File: src/rtl/divider_32b_pkg.sv
// Shared constants, FSM encoding and two's-complement helpers for the 32-bit
// sequential restoring divider.
`ifndef DIVIDER_32B_PKG_SV
`define DIVIDER_32B_PKG_SV
package divider_32b_pkg;

  localparam int W     = 32;
  localparam int ITERS = 32;
  localparam int CNT_W = 6;

  typedef enum logic [1:0] {
    S_IDLE = 2'd0,
    S_CALC = 2'd1,
    S_FIX  = 2'd2,
    S_DONE = 2'd3
  } state_t;

  // The single negate used by both operand magnitude and result sign fix-up.
  function automatic logic [W-1:0] cond_neg(input logic [W-1:0] x, input logic n);
    return n ? (~x + W'(1)) : x;
  endfunction

endpackage
`endif

File: src/rtl/divider_32b_if.sv
// Request/result bundle for divider_32b; clock and reset stay outside.
interface divider_32b_if;
  logic        start;
  logic        Signed;
  logic [31:0] A;
  logic [31:0] B;
  logic [31:0] Q;
  logic [31:0] R;
  logic        busy;
  logic        done;
  logic        DZ;

  modport slave  (input  start, Signed, A, B,
                  output Q, R, busy, done, DZ);
  modport master (output start, Signed, A, B,
                  input  Q, R, busy, done, DZ);
endinterface

File: src/rtl/divider_32b_sub_33b.sv
// 33-bit trial subtractor for one restoring-division step; borrow means the
// divisor did not fit.
module sub_33b (
  input  logic [32:0] a_i,
  input  logic [32:0] b_i,
  output logic [32:0] diff_o,
  output logic        borrow_o
);
  logic [33:0] full;

  assign full     = {1'b0, a_i} - {1'b0, b_i};
  assign diff_o   = full[32:0];
  assign borrow_o = full[33];
endmodule

File: src/rtl/divider_32b.sv
// 32-bit signed/unsigned restoring divider: one quotient bit per cycle,
// sign fix-up in a separate state, divide-by-zero short-circuited to DONE.
module divider_32b
  import divider_32b_pkg::*;
(
  input  logic clk,
  input  logic rst,
  divider_32b_if.slave bus
);

  state_t           state_q;
  logic [CNT_W-1:0] cnt_q;
  logic [W-1:0]     rem_q, dvd_q, dsr_q;
  logic             qneg_q, rneg_q;
  logic [W-1:0]     q_q, r_q;
  logic             busy_q, done_q, dz_q;

  logic [W:0]   trial, diff;
  logic         borrow;
  logic [W-1:0] rem_d, dvd_d;
  logic         a_neg, b_neg;
  logic         last_iter;
  logic         unused_diff_msb;

  // Remainder is always < divisor, so the shifted trial fits in 33 bits and
  // a successful difference fits back into 32.
  assign trial = {rem_q, dvd_q[W-1]};

  sub_33b u_sub (
    .a_i     (trial),
    .b_i     ({1'b0, dsr_q}),
    .diff_o  (diff),
    .borrow_o(borrow)
  );

  assign unused_diff_msb = diff[W];
  assign rem_d     = borrow ? trial[W-1:0] : diff[W-1:0];
  assign dvd_d     = {dvd_q[W-2:0], ~borrow};
  assign a_neg     = bus.Signed & bus.A[W-1];
  assign b_neg     = bus.Signed & bus.B[W-1];
  assign last_iter = (cnt_q == CNT_W'(ITERS - 1));

  always_ff @(posedge clk or posedge rst) begin
    if (rst) begin
      state_q <= S_IDLE;
      cnt_q   <= '0;
      rem_q   <= '0;
      dvd_q   <= '0;
      dsr_q   <= '0;
      qneg_q  <= 1'b0;
      rneg_q  <= 1'b0;
      q_q     <= '0;
      r_q     <= '0;
      busy_q  <= 1'b0;
      done_q  <= 1'b0;
      dz_q    <= 1'b0;
    end else begin
      case (state_q)
        S_IDLE: begin
          if (bus.start) begin
            dvd_q  <= cond_neg(bus.A, a_neg);
            dsr_q  <= cond_neg(bus.B, b_neg);
            rem_q  <= '0;
            cnt_q  <= '0;
            qneg_q <= a_neg ^ b_neg;
            rneg_q <= a_neg;
            busy_q <= 1'b1;
            if (bus.B == '0) begin
              q_q     <= '1;
              r_q     <= bus.A;
              dz_q    <= 1'b1;
              done_q  <= 1'b1;
              state_q <= S_DONE;
            end else begin
              state_q <= S_CALC;
            end
          end
        end
        S_CALC: begin
          rem_q <= rem_d;
          dvd_q <= dvd_d;
          if (last_iter) begin
            cnt_q   <= '0;
            state_q <= S_FIX;
          end else begin
            cnt_q <= cnt_q + CNT_W'(1);
          end
        end
        S_FIX: begin
          // Most-negative / -1 wraps naturally: magnitude 2^31 stays 2^31.
          q_q     <= cond_neg(dvd_q, qneg_q);
          r_q     <= cond_neg(rem_q, rneg_q);
          dz_q    <= 1'b0;
          done_q  <= 1'b1;
          state_q <= S_DONE;
        end
        S_DONE: begin
          done_q  <= 1'b0;
          busy_q  <= 1'b0;
          state_q <= S_IDLE;
        end
        default: begin
          done_q  <= 1'b0;
          busy_q  <= 1'b0;
          state_q <= S_IDLE;
        end
      endcase
    end
  end

  assign bus.Q    = q_q;
  assign bus.R    = r_q;
  assign bus.busy = busy_q;
  assign bus.done = done_q;
  assign bus.DZ   = dz_q;

endmodule
File: src/flat_wrapper.sv
// flat-port wrapper written by rule: the top's interface ports become plain ports
module divider_32b_flat import divider_32b_pkg::*;
  (clk, rst, bus_start, bus_Signed, bus_A, bus_B, bus_Q, bus_R, bus_busy, bus_done, bus_DZ);
  divider_32b_if bus_i ();
  input  logic clk;
  input  logic rst;
  input wire logic [$bits(bus_i.start)-1:0] bus_start;
  input wire logic [$bits(bus_i.Signed)-1:0] bus_Signed;
  input wire logic [$bits(bus_i.A)-1:0] bus_A;
  input wire logic [$bits(bus_i.B)-1:0] bus_B;
  output wire logic [$bits(bus_i.Q)-1:0] bus_Q;
  output wire logic [$bits(bus_i.R)-1:0] bus_R;
  output wire logic [$bits(bus_i.busy)-1:0] bus_busy;
  output wire logic [$bits(bus_i.done)-1:0] bus_done;
  output wire logic [$bits(bus_i.DZ)-1:0] bus_DZ;
  assign bus_i.start = bus_start;
  assign bus_i.Signed = bus_Signed;
  assign bus_i.A = bus_A;
  assign bus_i.B = bus_B;
  assign bus_Q = bus_i.Q;
  assign bus_R = bus_i.R;
  assign bus_busy = bus_i.busy;
  assign bus_done = bus_i.done;
  assign bus_DZ = bus_i.DZ;
  divider_32b u_core (.clk(clk), .rst(rst), .bus(bus_i));
endmodule
File: config.mk
export PLATFORM = asap7
export DESIGN_NAME = divider_32b_flat
export DESIGN_NICKNAME = d
export VERILOG_FILES = /design/src/rtl/divider_32b_pkg.sv /design/src/rtl/divider_32b_if.sv /design/src/rtl/divider_32b_sub_33b.sv /design/src/rtl/divider_32b.sv /design/src/flat_wrapper.sv
export SDC_FILE = /design/constraint.sdc
export NUM_CORES = 1
export LEC_CHECK = 0
export ABC_AREA = 1
export BUFFER_PORTS_ARGS = -buffer_cell BUFx4_ASAP7_75t_R
export CAP_MARGIN = 20
export CORE_MARGIN = 0.75
export CORE_UTILIZATION = 50
export CORNER = TC
export DETAILED_ROUTE_END_ITERATION = 16
export HOLD_SLACK_MARGIN = 2.0
export PLACE_DENSITY = 0.74
export SLEW_MARGIN = 20
export SYNTH_ARGS = -nofsm -noshare
export SYNTH_HDL_FRONTEND = slang
export SYNTH_SLANG_ARGS = --single-unit
File: constraint.sdc
# times in ps, capacitances in fF
create_clock -name clk -period 570 [get_ports clk]
set_input_delay 28.5 -clock clk [delete_from_list [all_inputs] [get_ports clk]]
set_output_delay 28.5 -clock clk [all_outputs]
set_load 1 [all_outputs]
Word level (Yosys, flattened, before mapping)
Cells that the tools add are included.
{ "word_totals": {"register_bits": 173, "inputBits": 68, "out_inout_bits": 67} }
{ "classes": {"addsub": 6, "n_eq_ne": 7, "muxes": 28, "bitwise": 8, "n_reduce_logical": 12} }
{ "ops": {"columns": ["cell", "n"], "rows": [
  ["2-to-1 mux 32 bit", 11],
  ["case mux 32 bit (2 select lines)", 4],
  ["adder 32 x 1 -> 32 bit (second input constant)", 4],
  ["NOT 32 bit", 4],
  ["subtractor 33 x 32 -> 34 bit", 1],
  ["logical NOT 32 bit", 1],
  ["2-to-1 mux 6 bit", 2],
  ["case mux 6 bit (2 select lines)", 1],
  ["case mux 2 bit (4 select lines)", 1],
  ["AND reduction 2 bit", 4],
  ["adder 6 x 1 -> 6 bit (second input constant)", 1],
  ["equality test 6 x 5 -> 1 bit (second input constant)", 1],
  ["2-to-1 mux 2 bit", 3],
  ["AND reduction 3 bit", 2],
  ["nonzero test 2 bit", 3],
  ["equality test 2 bit (second input constant)", 2],
  ["!= test 2 x 1 -> 1 bit (second input constant)", 2],
  ["case mux 1 bit (2 select lines)", 2],
  ["2-to-1 mux 1 bit", 3],
  ["case mux 1 bit (3 select lines)", 1],
  ["nonzero test 3 bit", 1],
  ["bitwise AND 1 bit", 2],
  ["equality test 2 x 1 -> 1 bit (second input constant)", 1],
  ["logical NOT 2 bit", 1],
  ["other kinds (3)", 3]
]} }

Longest topological paths before layout
Gate-level depths: netlist of run 1.
{ "depth": {"word_depth": 5, "depth_mapped": 14, "depth_no_buf": 13} }

Hierarchy
Synthesis of run 1 repeated with hierarchy kept, for this count alone.
{ "hier_totals": {"cells_unflattened": 2046, "area_unflattened_um2": 241.532} }
{ "by_module_without_submodules": {"columns": ["mod", "n_inst", "cells_per_inst", "area_each_um2"], "rows": [
  ["divider_32b", 1, 1610, 196.670],
  ["sub_33b", 1, 436, 44.863]
]} }

Worst setup path after synthesis of run 1
OpenSTA, ideal clock, no wires.
{ "synth_timing": {"path_type": "flip-flop to flip-flop", "from": "register u_core.rem_q[2]", "to": "register u_core.r_q[24] (netlist: u_core.bus.R[24])", "setup_ps": 28.4, "arrival_ps": 328.9, "required_ps": 541.6, "slack_ps": 212.7, "path_stages_with_launch": 11, "path_cell_list": "DFFASRHQNx1 > BUFx3 > NAND3x1 > NOR3x1 > NAND3x1 > NOR3x1 > NAND3x1 > NAND2x1 > XOR2x2 > AOI21x1 > OAI21x1"} }
{ "synth_between": {"elab_chain_cells": 4} }
{ "synth_rtl": {"columns": ["item", "line", "source"], "rows": [
  ["start, declared", "divider_32b.sv:13", "logic [W-1:0] rem_q, dvd_q, dsr_q;"],
  ["start signal, assigned", "divider_32b.sv:80", "rem_q <= rem_d;"],
  ["NOT 32 bit", "divider_32b_pkg.sv:20", "return n ? (~x + W'(1)) : x;"],
  ["adder 32 x 1 -> 32 bit", "divider_32b_pkg.sv:20", null],
  ["2-to-1 mux 32 bit", "divider_32b_pkg.sv:20", null],
  ["case mux 32 bit (2 select lines)", "divider_32b.sv:58", "case (state_q)"],
  ["end signal, assigned", "divider_32b.sv:70", "r_q <= bus.A;"],
  ["end signal, assigned", "divider_32b.sv:92", "r_q <= cond_neg(rem_q, rneg_q);"],
  ["end, declared", "divider_32b.sv:15", "logic [W-1:0] q_q, r_q;"]
]} }
Every way passes these cells.
A chain may end at the register's enable or synchronous reset.

Final worst setup path of run 1
{ "layout_timing": {"from": "register u_core.rem_q[14]", "to": "register u_core.rem_q[26]"} }
{ "layout_between": {"elab_chain_cells": 3} }
{ "layout_rtl": {"columns": ["item", "line", "source"], "rows": [
  ["subtractor 33 x 32 -> 34 bit", "divider_32b_sub_33b.sv:11", "assign full = {1'b0, a_i} - {1'b0, b_i};"],
  ["2-to-1 mux 32 bit", "divider_32b.sv:37", "assign rem_d = borrow ? trial[W-1:0] : diff[W-1:0];"],
  ["case mux 32 bit (2 select lines)", "divider_32b.sv:58", null]
]} }
Every way passes these cells.

==> key figures, run 1 <==
Pwr
  – Static Leakage: 0.1745 uW
  – Pwr per Cell Area: approximately 14,000 mW/mm2
  – Maximum VDD drop: 4391 uV
  – Tot Pwr: approximately 3600 uW

Global routing
  – Number of global-route vias before repair: around 15k
  – First-pass GRT wire length: 7604 um
  – Largest net degree at the start of global routing: 113
  – Grt total ovfl: 0
  – GRT Resource Usage Total: 11.59%

Min path
  – Worst Hold Launch: bus_A[0]
  – Worst min path class: primary input to flip-flop
  – Worst Hold Depth: 5
  – Worst hold endpoint: u_core.bus.R[0]$_DFFE_PP0P_

STA
  – RSZ-0062 raised after global routing: no
  – Worst Tran Pin Value: 226.9 ps
  – Clock Skew: about 6.6 ps
  – Final worst-path cycle share: about three quarters
  – Tmin final: roughly 420 ps
  – Final Max Tran Viols: 0
  – Final Hold Vio Count: 0
  – Final setup fails: 0
  – Fmax: approximately 2.4 GHz
  – Headroom to the max-slew limit: about 29%
  – Setup TNS: 0 ps

Drt
  – Wire length on M2: 1671 um
  – Final wirelength: 4790 um
  – Routed vias: 16.20k
  – M3 WL post-DR: 2579 um
  – Via/cell ratio: 7.000
  – Post-DR wirelength/cell: 2.070 um
  – Routed M4 length: 444 um
  – ANT nets after route: 0
  – DR pass1 iterations: 4
  – Iter 0 DRT Violations: 311
  – DRC errors left: 0

Yosys
  – Synth cell count leaders: INVx1, AO21x1, DFFASRHQNx1
  – Post-Synthesis Cells: 1,782
  – Register area share after synthesis: 29.93%
  – Synth Register Bits: 173
  – Most common flop cell mapped by yosys: DFFASRHQNx1
  – Largest cells by area after synthesis: DFFASRHQNx1, OAI21x1, AO21x1, NOR2x1, NAND2x1
  – Cell taking the most area after synthesis: DFFASRHQNx1
  – Synth unique cells: 41
  – Synthesized cell area: 219.1 um2
  – Area fraction of the dominant cell type after synthesis: 29.93%
  – Count leader, synth: INVx1
  – Avg Cell Area, Syn: roughly 0.12 um2
  – Count of warnings emitted by yosys: 1
  – Asr flop ratio synth: 100.0%

Job
  – Number of max-cap violations: 0

Die
  – Core area: 434.5 um2
  – Die X: 22.43 um
  – Height of the die: approximately 22 um
  – I/O Pins: 135
  – Initial Util: 50.43%
  – Core Rows: 77
  – Die Area: 503.3 um2

Worst setup path
  – Reg2reg end: u_core.rem_q[26]$_DFFE_PP0P_
  – Worst Path Max Fanout: 63
  – Worst reg2reg path startpoint: u_core.rem_q[14]$_DFFE_PP0P_
  – Critical Path RT: 638 ps
  – Crit path from: u_core.rem_q[14]$_DFFE_PP0P_
  – FF-to-FF path depth: 12
  – R2R Setup Slk: 148 ps
  – Worst setup path class: flip-flop to flip-flop
  – Critical Path Sink Type: flip-flop
  – CP arrival: between 400 and 500 ps
  – CP startpoint kind: flip-flop

Clocking
  – # resized after CTS: 0
  – Cts hold-fix bufs: 99
  – Inserted Clock Buffers: 17
  – Clock transition at path regs: 18 ps
  – H-Tree Depth: 4
  – CTS tree: done
  – Clk Latency, worst-skew pair: roughly 90 ps
  – Clock sinks: 173
  – Clk buf depth: 2
  – Post-CTS setup repair buffer count: 0
  – Clock root buffer: BUFx4

Finish
  – Nets: 2,217
  – ANT cells: 0
  – Area Growth Syn to Fin: 15.76%
  – Share of cells above drive strength 1: between 20% and 30%

Place
  – Detailed placement HPWL: 3669 um
  – RePlAce Congestion: about 0.60
  – Port buffer count: about 130

Run status
  – Outcome: complete, no violations
## report_power, final
part / switching (uW) / internal (uW)
Clock: 139 / 159
Combinational: 1350 / 1110
Sequential: 230 / 615
## cell families (layout without fill, tap and decap cells)
kind of cell	after synthesis	after routing	share of synthesized area (%)
DFF	173	173	29.93
and+or+nand+nor	545	545	23.65
xor gates and xnor gates	117	117	8.637
buffers and inverters	362	568	8.750
other	1	173	0.01996
adders and majority gates	2	2	0.1530
AOI/OAI and AO/OA	582	582	28.86
## worst max path at each step
stage,endpoint,slack [ps]
floorplan,u_core.bus.DZ$_DFFE_PP0P_,70
global placement,u_core.bus.R[24]$_DFFE_PP0P_,158
detailed placement,u_core.rem_q[26]$_DFFE_PP0P_,152
CTS,u_core.rem_q[26]$_DFFE_PP0P_,149
global route,u_core.rem_q[26]$_DFFE_PP0P_,134
finish,u_core.rem_q[26]$_DFFE_PP0P_,148
## critical path, stage by stage (launching register included)
cell and delay (ps):
DFFASRHQNx1 93, XNOR2x1 44, NAND2x1 31, NOR2x1 23
AO21x1 28, INVx1 14, OAI21x1 17, AOI21x1 17
BUFx6f 52, INVx2 25, NAND2x1 21, NOR2x1 14
OAI21x1 13
## area by class of cell
| cell class | instances | area [um2] |
|---|---|---|
| clock buffers | 24 | 4.316 |
| clock inverters | 7 | 0.6707 |
| fillers | 2304 | 180.8 |
| inverters | 271 | 11.97 |
| multi-input cells | 1246 | 134.3 |
| flip-flops and latches | 173 | 65.58 |
| well taps | 154 | 4.491 |
| tie cells | 173 | 7.567 |
| repair buffers | 266 | 24.74 |
## through the flow
stage | worst slack, ps | instance area, um2 | utilization, % | std cells | hold slack, ps
6_report | 147.7 | 253.7 | 58.38 | 2314 | 6.290
2_1_floorplan | 69.76 | 226.6 | - | 1954 | 36.19
3_5_place_dp | 151.7 | 239.3 | 55.07 | 2166 | 57.85
4_1_cts | 148.6 | 251.5 | 57.88 | 2296 | 2.081
3_3_place_gp | 157.6 | 239.3 | 55.07 | 2166 | 57.52
5_1_grt | 133.5 | 253.7 | 58.38 | 2314 | 2.874
## registers in the layout (all words and copies together) (netlist names), 2 cells and up
register	cells
u_core.bus.Q	32
u_core.bus.R	32
u_core.dsr_q	32
u_core.dvd_q	32
u_core.rem_q	32
u_core.cnt_q	6
u_core.state_q	2
## per-layer routing
layer	global-route usage, %	part of all wire [%]	vias up
M7	0	0	-
M3	25.92	54	812
M5	2.150	2.0	0
M1	-	-	6316
M6	0	0	0
M4	2.111	9.3	106
M2	25.88	35	8964
## layout by cell type (no fill, tap or decap), drive strengths merged, types with 3 or more instances in the layout
master,instances
BUF,290
INV,278
AO21,196
DFFASRHQN,173
TIEHI,173
NOR2,170
NAND2,154
OAI21,153
AOI21,100
AND2,92
XOR2,79
OA21,62
AND3,45
XNOR2,38
AOI22,28
OR3,26
NAND3,25
OAI22,24
NOR3,17
OR2,7
OA22,7
OR4,5
AO32,5
AND4,3
AO22,3
Power figures use the tool's default switching activity.
==> run 2: changes to the inputs <==
==> constraint.sdc (replaced) <==
# times in ps, capacitances in fF
create_clock -name clk -period 429 [get_ports clk]
set_input_delay 21.45 -clock clk [delete_from_list [all_inputs] [get_ports clk]]
set_output_delay 21.45 -clock clk [all_outputs]
set_load 1 [all_outputs]
==> run 2 against run 1 <==
Die area is the same. First-iteration DRC count is 15% lower. Hold slack better by 1.6 ps. Non-clock buffer count increased by 58. Maximum frequency up 6.5%. Sequential power is 27% higher. Clock power up 36%. Utilization is 0.95 points higher. Register-to-register slack lost 120 ps. Critical endpoint is now u_core.rem_q[0]$_DFFE_PP0P_. Highest routed layer unchanged. Final cell count grew 2.5%. Via count rose by 1.7%.
==> key figures, run 2 (synthesis results as in run 1) <==
Min path
  – Worst min path class: primary input to flip-flop

Pwr
  – Logic gate share of total power: between 60% and 70%
  – Sw Ratio: 47.47%
  – Tot Pwr: 4839 uW
  – Internal: 2542 uW
  – Net switching power: ~2300 uW
  – Maximum VDD drop: 6317 uV
  – Sequential share of power: a little over a fifth
  – Pwr per Cell Area: 18,770 mW/mm2
  – Static Leakage: approximately 0.18 uW
  – Clock share of power: 8.4%

Worst setup path
  – Worst Path Max Fanout: 39
  – Crit-path cells: INVx1 > AND2x2 > AO21x1 > INVx1 > OAI21x1 > AOI21x1 > OAI21x1 > AOI21x1 > BUFx10 > AND2x2 > NOR2x1 > OAI21x1
  – Worst setup path class: flip-flop to flip-flop
  – CP arrival: about 460 ps
  – Slowest library cell on the worst path: DFFASRHQNx1
  – Critical Path Sink Type: flip-flop
  – CP startpoint kind: flip-flop
  – Slowest Stage Delay on Critical Path: 72 ps
  – R2R Setup Slk: 32 ps
  – Crit path top cell by count: OAI21x1
  – Critical Path RT: 494 ps

Die
  – Height of the die: 22.43 um
  – I/O Pins: 135
  – Die X: 22.43 um
  – Initial Util: 50.43%
  – Core Rows: 77
  – Core area: 434.5 um2
  – Die Area: around 500 um2

Place
  – Detailed placement HPWL: about 3800 um
  – Post-Place Setup Slack: 36.60 ps
  – Port buffer count: 134
  – Cell Area, Placed: 241.9 um2
  – RePlAce Congestion: 0.5897

Drt
  – Post-DR wirelength/cell: ~2.0 um
  – Final wirelength: between 4000 and 5000 um
  – Routed vias: 16.48k
  – Via/cell ratio: 6.951
  – Iter 0 DRT Violations: around 260
  – ANT nets after route: 0
  – DRC errors left: 0
  – DR pass1 iterations: 4

STA
  – Final Hold Vio Count: 0
  – Final worst-path cycle share: 92.47%
  – Worst setup margin: roughly 32 ps
  – Fmax: 2.521 GHz
  – Setup TNS: 0 ps
  – Final Max Tran Viols: 0
  – Tmin final: about 400 ps
  – Clock Skew: 6.574 ps
  – RSZ-0062 raised after global routing: no
  – Final setup fails: 0
  – Headroom to the max-slew limit: ~33%
  – Worst Tran Pin Value: around 220 ps

Job
  – Number of max-cap violations: 0

Finish
  – Share of cells above drive strength 1: between 20% and 30%
  – Most frequent cells in the layout: INVx1, AO21x1, DFFASRHQNx1, TIEHIx1, NOR2x1
  – ANT cells: 0
  – Design Area, Final: 257.8 um2
  – Nets: 2,275
  – Commonest non-fill, non-tap cell in the layout: INVx1
  – Area Growth Syn to Fin: 17.65%

Global routing
  – First-pass GRT wire length: 7727 um
  – Global Route M2 Usage: 26.34%
  – Grt total ovfl: 0
  – Number of global-route vias before repair: 15.51k
  – Grt M4 use: 2.365%
  – Most used routing layer in global routing: M2
  – Grt M3 use: 25.69%
  – Largest net degree at the start of global routing: a little over 70
  – GRT Resource Usage Total: 11.80%

Clocking
  – Clk buf depth: 2
  – Clock transition at path regs: 17 ps
  – Inserted Clock Buffers: 17
  – Clk Latency, worst-skew pair: about 90 ps
  – Clock root buffer: BUFx4
  – CTS tree: done
  – Clock sinks: 173
  – Post-CTS setup repair buffer count: 0
  – Cts hold-fix bufs: 143
  – H-Tree Depth: 4
  – # resized after CTS: 0

Run status
  – Outcome: complete, no violations
run 2: cell count changes in the layout (fill, tap and decap cells not counted), sizes merged:
cell	change
BUF	+57
run 2: worst paths after layout:
path	cells after the start	endpoint	from
setup / recovery	12	u_core.rem_q[0]$_DFFE_PP0P_	u_core.rem_q[3]$_DFFE_PP0P_
min in group asynchronous	5	u_core.bus.Q[1]$_DFFE_PP0P_	rst
setup reg to reg	12	u_core.rem_q[0]$_DFFE_PP0P_	u_core.rem_q[3]$_DFFE_PP0P_
hold / removal	6	u_core.dvd_q[20]$_DFFE_PP0P_	bus_A[19]
max in group asynchronous	6	u_core.rem_q[30]$_DFFE_PP0P_	rst
hold reg to reg	1	u_core.bus.Q[23]$_DFFE_PP0P_	u_core.bus.Q[23]$_DFFE_PP0P_
run 2: area by class of cell:
type,instances,area [um2]
Clock buffer,23,4.403
Tie cell,173,7.567
Multi-Input combinational cell,1246,134.3
Tap cell,154,4.491
Inverter,271,11.97
Clock inverter,7,0.6415
Sequential cell,173,65.58
Fill cell,2337,176.7
Timing Repair Buffer,324,28.82
run 2: metrics by stage:
| step | std cells | hold WS [ps] | utilization [%] |
|---|---|---|---|
| global placement | 2192 | 57.18 | 55.68 |
| finish | 2371 | 7.907 | 59.34 |
| floorplan | 1954 | 29.14 | - |
| CTS | 2365 | 2.072 | 59.24 |
| detailed placement | 2192 | 57.62 | 55.68 |
| global route | 2371 | 2.759 | 59.34 |
run 2: layer usage:
layer  up-vias  wire (um)  share of wire (%)
M1        6434          -                  -
M2        9112       1754                 36
M3         813       2542                 52
M4         121        408                8.4
M5           0        136                2.8
M6           0          0                  0
M7           -          0                  0
run 2: power by group through the flow:
stage          sequential (uW)  combinational (uW)  clock (uW)
2_1_floorplan             1010                2920           0
6_report                  1070                3370         404
4_1_cts                   1070                3360         406
5_1_grt                   1080                3520         422
3_3_place_gp              1070                3280           0
3_5_place_dp              1080                3310           0
run 2: critical path: cells and delay by family, from the launching register on:
family	cells	cell delay [ps]
AOI/OAI and AO/OA	6	127
buffers and inverters	3	79
DFF	1	72
and+or+nand+nor	3	77
